$ cat src/rtl/mem_rr_arbiter.sv
// Round-robin arbiter sharing one single-port register memory between two
// requesters; one access per IDLE -> ACCESS -> DONE pass, all outputs registered.
module mem_rr_arbiter #(
    parameter int DW = 16,
    parameter int AW = 2
) (
    input  logic          clk,
    input  logic          rstn,
    input  logic          req_a,
    input  logic          wr_a,
    input  logic [AW-1:0] addr_a,
    input  logic [DW-1:0] wdata_a,
    output logic          gnt_a,
    output logic          rvalid_a,
    output logic [DW-1:0] rdata_a,
    input  logic          req_b,
    input  logic          wr_b,
    input  logic [AW-1:0] addr_b,
    input  logic [DW-1:0] wdata_b,
    output logic          gnt_b,
    output logic          rvalid_b,
    output logic [DW-1:0] rdata_b,
    output logic          mem_sel,
    output logic          mem_wr,
    output logic [AW-1:0] mem_addr,
    output logic [DW-1:0] mem_wdata,
    input  logic [DW-1:0] mem_rdata,
    output logic          busy
);

    typedef enum logic [1:0] {
        IDLE   = 2'd0,
        ACCESS = 2'd1,
        DONE   = 2'd2
    } state_t;

    state_t        state_q, state_d;
    logic          prio_q, prio_d;
    logic          owner_q, owner_d;
    logic          cmd_wr_q, cmd_wr_d;
    logic [AW-1:0] cmd_addr_q, cmd_addr_d;
    logic [DW-1:0] cmd_wdata_q, cmd_wdata_d;
    logic [DW-1:0] rdata_a_q, rdata_a_d;
    logic [DW-1:0] rdata_b_q, rdata_b_d;
    logic          pick_b;

    // prio and owner use 0 for A and 1 for B.
    always_comb begin
        state_d     = state_q;
        prio_d      = prio_q;
        owner_d     = owner_q;
        cmd_wr_d    = cmd_wr_q;
        cmd_addr_d  = cmd_addr_q;
        cmd_wdata_d = cmd_wdata_q;
        rdata_a_d   = rdata_a_q;
        rdata_b_d   = rdata_b_q;
        pick_b      = req_b && (!req_a || prio_q);

        unique case (state_q)
            IDLE: begin
                if (req_a || req_b) begin
                    owner_d     = pick_b;
                    prio_d      = !pick_b;
                    cmd_wr_d    = pick_b ? wr_b    : wr_a;
                    cmd_addr_d  = pick_b ? addr_b  : addr_a;
                    cmd_wdata_d = pick_b ? wdata_b : wdata_a;
                    state_d     = ACCESS;
                end
            end
            ACCESS: begin
                if (!cmd_wr_q) begin
                    if (owner_q) begin
                        rdata_b_d = mem_rdata;
                    end else begin
                        rdata_a_d = mem_rdata;
                    end
                end
                state_d = DONE;
            end
            DONE: begin
                state_d = IDLE;
            end
            default: begin
                state_d = IDLE;
            end
        endcase
    end

    always_ff @(posedge clk) begin
        if (!rstn) begin
            state_q     <= IDLE;
            prio_q      <= 1'b0;
            owner_q     <= 1'b0;
            cmd_wr_q    <= 1'b0;
            cmd_addr_q  <= '0;
            cmd_wdata_q <= '0;
            rdata_a_q   <= '0;
            rdata_b_q   <= '0;
        end else begin
            state_q     <= state_d;
            prio_q      <= prio_d;
            owner_q     <= owner_d;
            cmd_wr_q    <= cmd_wr_d;
            cmd_addr_q  <= cmd_addr_d;
            cmd_wdata_q <= cmd_wdata_d;
            rdata_a_q   <= rdata_a_d;
            rdata_b_q   <= rdata_b_d;
        end
    end

    // The cmd registers only change when a winner is picked, so they also
    // provide the hold-last-value behaviour of the memory address/data bus.
    assign mem_sel   = (state_q == ACCESS);
    assign mem_wr    = (state_q == ACCESS) && cmd_wr_q;
    assign mem_addr  = cmd_addr_q;
    assign mem_wdata = cmd_wdata_q;

    assign gnt_a    = (state_q == DONE) && !owner_q;
    assign gnt_b    = (state_q == DONE) && owner_q;
    assign rvalid_a = gnt_a && !cmd_wr_q;
    assign rvalid_b = gnt_b && !cmd_wr_q;
    assign rdata_a  = rdata_a_q;
    assign rdata_b  = rdata_b_q;
    assign busy     = (state_q != IDLE);

endmodule
$ cat config.mk
export PLATFORM = asap7
export DESIGN_NAME = mem_rr_arbiter
export DESIGN_NICKNAME = d
export VERILOG_FILES = /design/src/rtl/mem_rr_arbiter.sv
export SDC_FILE = /design/constraint.sdc
export NUM_CORES = 1
export LEC_CHECK = 0
export ABC_AREA = 1
export BUFFER_PORTS_ARGS = -buffer_cell BUFx2_ASAP7_75t_R
export CAP_MARGIN = 15
export CORE_ASPECT_RATIO = 2
export CORE_UTILIZATION = 58
export CORNER = BC
export CTS_BUF_LIST = BUFx8_ASAP7_75t_R
export CTS_CLUSTER_DIAMETER = 8
export DETAILED_ROUTE_END_ITERATION = 8
export PLACE_DENSITY = 0.89
export SLEW_MARGIN = 20
export SYNTH_ARGS = -nofsm -noshare
export SYNTH_HDL_FRONTEND = slang
export SYNTH_SLANG_ARGS = --single-unit
export TNS_END_PERCENT = 5
$ cat constraint.sdc
# times in ps, capacitances in fF
create_clock -name clk -period 390 [get_ports clk]
set_input_delay 39 -clock clk [delete_from_list [all_inputs] [get_ports clk]]
set_output_delay 39 -clock clk [all_outputs]
set_load 5 [all_outputs]
# Word level (Yosys, flattened, before mapping)
# Cells that the tools add are included.
# word_totals
in_bits	58
output_inout_bits	57
wordCells	35
regBits	55
# op_classes
n_reduce_logical	17
bitwise_logic	2
mux	5
eq_ne	3
# op_table
operator	n
16-bit two-way mux	1
1-bit logical AND	6
3-bit AND reduction	2
1-bit zero test	4
2-bit two-way mux	2
2-bit one-hot mux with 2 select lines	1
2-bit by 1-bit equality test with 1-bit output (second input constant)	1
2-bit equality test (second input constant)	1
2-bit zero test	1
1-bit logical OR	2
2-bit != test (second input constant)	1
1-bit inverter	2
2-bit AND reduction	1
2-bit nonzero test	1
1-bit two-way mux	1

# Logic depth before layout (Yosys ltp)
# Gate-level depths: netlist of run 1.
# depth
depth_word	4
depth_mapped	7

# Worst setup path after synthesis of run 1
# No wires, ideal clock.
# synth_path
path_kind	register -> register
startpoint	register state_q[1]
endpoint	register cmd_addr_q[0], in the netlist mem_addr[0]
required_time_ps	376.1
path_stages_with_launch	7
arrival_time_ps	161.6
setup_slack_ps	214.5
setup_ps	13.9
cell_sequence	DFFHQNx1 NAND2x2 AOI21x1 INVx3 BUFx12f NAND2x2 AOI21x1
# synth_via
elab_chain_len	2
# synth_rtl
item	line_no	text
start: declaration	37	state_t state_q, state_d;
start signal: assignment	100	state_q <= state_d;
2-bit zero test	59	unique case (state_q)
2-bit AND reduction (no source line)	n/a	
end signal: assignment	104	cmd_addr_q <= cmd_addr_d;
end: declaration	41	logic [AW-1:0] cmd_addr_q, cmd_addr_d;
# No other way between the ends.
# A chain may end at the register's enable or synchronous reset.

# Final worst setup path of run 1
# layout_path
startpoint	register prio_q
endpoint	register owner_q
# layout_via
elab_chain_len	2
# layout_rtl
item	line_no	text
start: declaration	38	logic prio_q, prio_d;
start signal: assignment	101	prio_q <= prio_d;
1-bit logical OR	57	pick_b = req_b && (!req_a || prio_q);
1-bit logical AND	57	
end signal: assignment	102	owner_q <= owner_d;
end: declaration	39	logic owner_q, owner_d;
# No other way between the ends.

==> results of run 1 <==
[cells by family (layout without fill, tap and decap cells)]
group,count (synthesis),in the layout
simple gates,69,69
buf+inv,123,223
compound gates,143,143
flops,55,55
[metrics by stage]
step,utilization,area (µm²),worst slack (ps),hold WS [ps]
floorplan,-,47.27,214.5,39.23
global placement,0.7200,56.50,127.5,43.16
global route,0.7352,57.69,118.8,14.94
finish,0.7352,57.69,126.1,16.55
detailed placement,0.7200,56.50,126.0,43.50
CTS,0.7352,57.69,129.4,15.16
[registers in the layout, summed over array words and instances, names as in the netlist]
signal	flops
mem_wdata	16
rdata_a	16
rdata_b	16
mem_addr	2
state_q	2
cmd_wr_q	1
owner_q	1
prio_q	1
[worst max path at each step]
stage	startpoint	endpoint	slack, ps
4_1_cts	prio_q	owner_q	129
3_3_place_gp	prio_q	owner_q	128
5_1_grt	prio_q	owner_q	119
2_1_floorplan	state_q[1]	mem_addr[0]	215
3_5_place_dp	prio_q	owner_q	126
6_report	prio_q	owner_q	126
[power groups by stage]
stage	clock (mW)	combinational, mW	sequential, mW
after global routing	0.150	0.163	0.241
final	0.145	0.157	0.241
after CTS	0.146	0.158	0.241
after detailed placement	0	0.158	0.248
after floorplan	0	0.128	0.244
after global placement	0	0.156	0.247
[routing by layer]
| metal | part of all wire | up-vias | global-route usage |
|---|---|---|---|
| M5 | 0.081 | 0 | 0.05209 |
| M2 | 0.28 | 1802 | 0.1547 |
| M6 | 0 | 0 | 0 |
| M3 | 0.56 | 182 | 0.2301 |
| M1 | - | 1410 | - |
| M4 | 0.080 | 73 | 0.03530 |
| M7 | 0 | - | 0 |
[cells in the final DEF (no fill, tap or decap), types with 3 or more instances in the layout]
master    instances
BUFx2           114
INVx1            94
AOI21x1          72
DFFHQNx1         55
OAI21x1          51
NAND2x1          44
AOI211x1         19
NAND2x2          11
BUFx8             6
BUFx3             5
AND3x1            4
NOR2x1            3
AND2x2            3
[area by class of cell]
type                       count  area [µm²]  share of cell area
sequential                    55       16.04              0.2780
tap                           92       2.683             0.04650
timing repair buffer         119       8.748              0.1516
inverter                      96       4.257             0.07379
clock buffer                   6       1.050             0.01820
multi-input combinational    212       24.77              0.4294
clock inverter                 2      0.1458            0.002527
[worst max-delay path, delay by kind of cell, from the launching register on]
kind / cells / cell delay, ps
and+or+nand+nor: 3 / 146
DFF: 1 / 91
AOI/OAI and AO/OA: 1 / 16
==> reports/metrics.yaml, run 1 <==
run_status:
  outcome: "completed"
floorplanning:
  rows: 46
  pin_count: 115
  die_x_um: 8.383
  fp.coreArea_um2: 78.47
  die_area_um2: 123.8
  die_y_um: 14.77
  initial_core_util: 0.6024
power:
  ir_drop_uv: 3288
  p_leak_nw: 31.82
  clkPwrFrac: 0.267
  cell_internal_pwr_mw: 0.3534
  combPwrFrac: 0.290
  power_switching_mw: 0.1888
  power_mw: 0.5423
  power_density_nw_per_um2: 9399
  power_frac_seq: 0.444
  swShare: 0.3482
critical_path:
  critical_path.slowest_cell: "NAND2x1"
  cp_data_required_time_ps: 422
  crit_type: "reg -> reg"
  crit_path_max_incr_delay_ps: 112
  crit_arrival_ps: 296
  path_cells: "NAND2x1, NAND2x1, NOR2x1, OA21x2"
  end_kind: "register"
  worst-r2r-setup-slack_ps: 126
  cp_max_fo: 21
  rr_startpoint: "prio_q"
  r2r-end: "owner_q"
  start_kind: "register"
  worstRegToRegCells: 4
  cpMostUsedCell: "NAND2x1"
grt:
  grt-ovfl-total: 0
  grt_pass1_wl_um: 1531
  grt_pass1_vias: 3573
  grt_max_degree: 39
  grt_use_total: 0.09798
route:
  routed_wl_um: 947
  drc_errors: 0
  dr_wl_m3_um: 529
  post_drt_via_cell_ratio: 5.957
  drtAntennaViolNets: 0
  first_pass_iters: 2
  route.m4.wl_um: 76
  dr.first_iter.drc_count: 17
  vias: 3467
  wl_per_cell_um: 1.627
  wl_m2_um: 263
final_layout:
  drive_gt1_frac: 0.3020
  nets: 547
  fillers: 432
  diodes: 0
  syn_to_final_growth_pct: 22.06
  final_cells: 582
yosys:
  ys_top_cells_by_area: "DFFHQNx1 34%, AOI21x1 18%, OAI21x1 13%"
  synth-main-ff-cell: "DFFHQNx1"
  synth_fa_ha_area_frac: 0
  ys_seq_elements: 55
  synth_compound_area_frac: 0.3760
  syn_inst: 390
  syn_nets: 448
  synth_top_cell_by_area: "DFFHQNx1"
  yosysMostFrequentCell: "INVx1"
  yosysSeqAreaShare: 0.3393
  synth-simple-area-share: 0.1481
  ys_top_cells_by_count: "94 x INVx1, 72 x AOI21x1, 55 x DFFHQNx1"
  synth_area_um2: 47.27
  yosysTopAreaCellShare: 0.3393
  async_flop_share: 0
  synth_comb_area_leader: "compound AO/OA/AOI/OAI gates"
  syn_avg_cell_area_um2: 0.1212
  synth_xor_area_frac: 0
  synth_warnings: 1
  synth.distinct_cells: 19
placement:
  io_buffers: 114
  dpl.cell_count: 574
  hpwl_um: 763.9
  globalplace.congestion: 0.5110
min_path:
  hold_start: "rstn"
  worstHoldEndpoint: "owner_q"
  hold_depth: 2
  hp-class: "in -> reg"
clock_tree:
  cts_inserted_buffers: 5
  cts_sinks: 55
  htreeDepth: 2
  cts_tree: "done"
  cts_hold_buf: 0
  clk_latency_ps: 38
  cts_resized: 0
  postCtsSetupBuffers: 0
  cts.path.max_buffers: 2
  clock_tree.root_cell: "BUFx8"
  clk_pin_slew_ps: 15
timing:
  setup_tns_ps: 0
  hold_viol: 0
  slew_violations: 0
  finClkSkew_ps: 1.898
  rsz0062_at_grt: "no"
  fmax_mhz: 3790
  tightest_slew_ps: 173.2
  finalSetupViolations: 0
  maxSlewHeadroom: 0.4586
  finalCritPeriodShare: 0.6766
  period_needed_ps: 263.9
run:
  max-cap-violations: 0
Note: power is estimated with default switching activity, not from simulation.
==> run 2, diff against run 1 <==
Settings changed: CORE_UTILIZATION 58 to 49, PLACE_DENSITY 0.89 to 0.8.
Clock period 390 ps to 220 ps, I/O delays scaled along.
==> reports/metrics.yaml, run 2 (synthesis gave the netlist of run 1 again) <==
critical_path:
  path_cells: "INVx1, AND3x1, AND2x2, BUFx2"
  start_kind: "register"
  crit_arrival_ps: 173  # -123 ps
  crit_type: "reg -> out"
  worst-r2r-setup-slack_ps: 39  # -88 ps
  rr_startpoint: "state_q[1]"
  crit_start: "owner_q"
  cp_data_required_time_ps: 198  # -224 ps
  cp_max_fo: 5  # -76%
  crit_path_max_incr_delay_ps: 53  # -59 ps
  critical_path.slowest_cell: "DFFHQNx1"
  end_kind: "primary output"
grt:
  grt_use_total: 0.09132  # -0.006667
  grt_max_degree: 33  # -15%
  grt_pass1_wl_um: 1637  # +6.9%
  grt_pass1_vias: 3633  # +1.7%
  grt-ovfl-total: 0  # unchanged
floorplanning:
  initial_core_util: 0.4966  # -0.1057
  pin_count: 115  # unchanged
  rows: 51  # +11%
  die_area_um2: 142.1  # +15%
  die_y_um: 15.89  # +7.6%
  fp.coreArea_um2: 95.18  # +21%
  die_x_um: 8.944  # +6.7%
placement:
  io_buffers: 114  # unchanged
  globalplace.congestion: 0.5502  # +7.7%
  hpwl_um: 813.1  # +6.4%
  pre_cts_ws_ps: 37.96  # -87.99 ps
route:
  dr.first_iter.drc_count: 29  # +12
  drtAntennaViolNets: 0  # unchanged
  routed_wl_um: 998  # +5.4%
  post_drt_via_cell_ratio: 5.754  # -3.4%
  vias: 3458  # -0.26%
  first_pass_iters: 4  # +2
  wl_per_cell_um: 1.661  # +2.1%
  drc_errors: 0  # unchanged
final_layout:
  layout_commonest_cell: "BUFx2"
  mostFrequentLayoutCells: "116 x BUFx2, 94 x INVx1, 72 x AOI21x1"
  syn_to_final_growth_pct: 24.37
  nets: 556  # +1.6%
  drive_gt1_frac: 0.3146  # +0.01259
  diodes: 0  # unchanged
timing:
  fmax_mhz: 5121
  finalCritPeriodShare: 0.8876
  tightest_slew_ps: 88.66  # -84.58 ps
  maxSlewHeadroom: 0.7229  # +0.2643
  rsz0062_at_grt: "no"
  period_needed_ps: 195.3
  finClkSkew_ps: 1.704  # -0.1937 ps
  finalSetupViolations: 0  # unchanged
  hold_viol: 0  # unchanged
  setup_tns_ps: 0  # unchanged
  slew_violations: 0  # unchanged
  setup_ws_ps: 24.73  # -101.4 ps
run:
  max-cap-violations: 0  # unchanged
clock_tree:
  clock_tree.root_cell: "BUFx8"
  cts_tree: "done"
  clk_pin_slew_ps: 15  # about the same
  cts_sinks: 55  # unchanged
  cts_inserted_buffers: 5  # unchanged
  clk_latency_ps: 38  # about the same
  cts_resized: 0  # unchanged
  htreeDepth: 2  # unchanged
  cts.path.max_buffers: 2  # unchanged
power:
  power_density_nw_per_um2: 16190  # +72%
  power_mw: 0.9519  # +76%
  ir_drop_uv: 5096  # +55%
  p_leak_nw: 32.56  # +2.3%
min_path:
  hp-class: "in -> reg"
  hold_start: "mem_rdata[2]"
run_status:
  outcome: "completed"
[run 2: layout make-up]
| cell class | count | area, µm² |
|---|---|---|
| inverters | 96 | 4.257 |
| well taps | 102 | 2.974 |
| fillers | 541 | 36.39 |
| repair buffers | 128 | 9.681 |
| clock inverters | 3 | 0.1895 |
| flip-flops and latches | 55 | 16.04 |
| clock buffers | 5 | 0.8748 |
| multi-input cells | 212 | 24.77 |
[run 2: routing by layer]
metal | up-vias | GRT usage | part of all wire | wire (µm)
M1 | 1428 | - | - | -
M2 | 1797 | 0.1466 | 0.28 | 280
M3 | 170 | 0.2211 | 0.58 | 574
M4 | 63 | 0.03345 | 0.079 | 79
M5 | 0 | 0.03711 | 0.064 | 64
M6 | 0 | 0 | 0 | 0
M7 | - | 0 | 0 | 0
[run 2: path summary, 6_finish.rpt]
| kind | end | cells past startpoint |
|---|---|---|
| setup reg to reg | prio_q | 5 |
| hold reg to reg | rdata_b[15] | 3 |
| hold / removal | rdata_a[2] | 3 |
| setup / recovery | rvalid_b | 4 |
[run 2: through the flow]
stage	instance area (µm²)	instances	util	hold WS [ps]
floorplan	47.27	390	-	22.23
global placement	57.58	591	0.6049	40.27
detailed placement	57.58	591	0.6049	40.49
CTS	58.71	600	0.6169	0.3652
global route	58.79	601	0.6176	0.04117
finish	58.79	601	0.6176	1.117
[run 2: critical path: cells and delay by family (launching register included)]
family                 cells  cell delay, ps
DFF                        1              53
and+or+nand+nor            2              39
buffers and inverters      2              42
[run 2: power by group]
| part | switching (mW) | internal [mW] |
|---|---|---|
| combinational | 0.199 | 0.0916 |
| clock | 0.131 | 0.110 |
| sequential | 0.0108 | 0.411 |
[run 2: repair_timing]
action                    CTS  global route
hold endpoints to repair    2             1
hold buffers                1             1
setup buffers               0             0
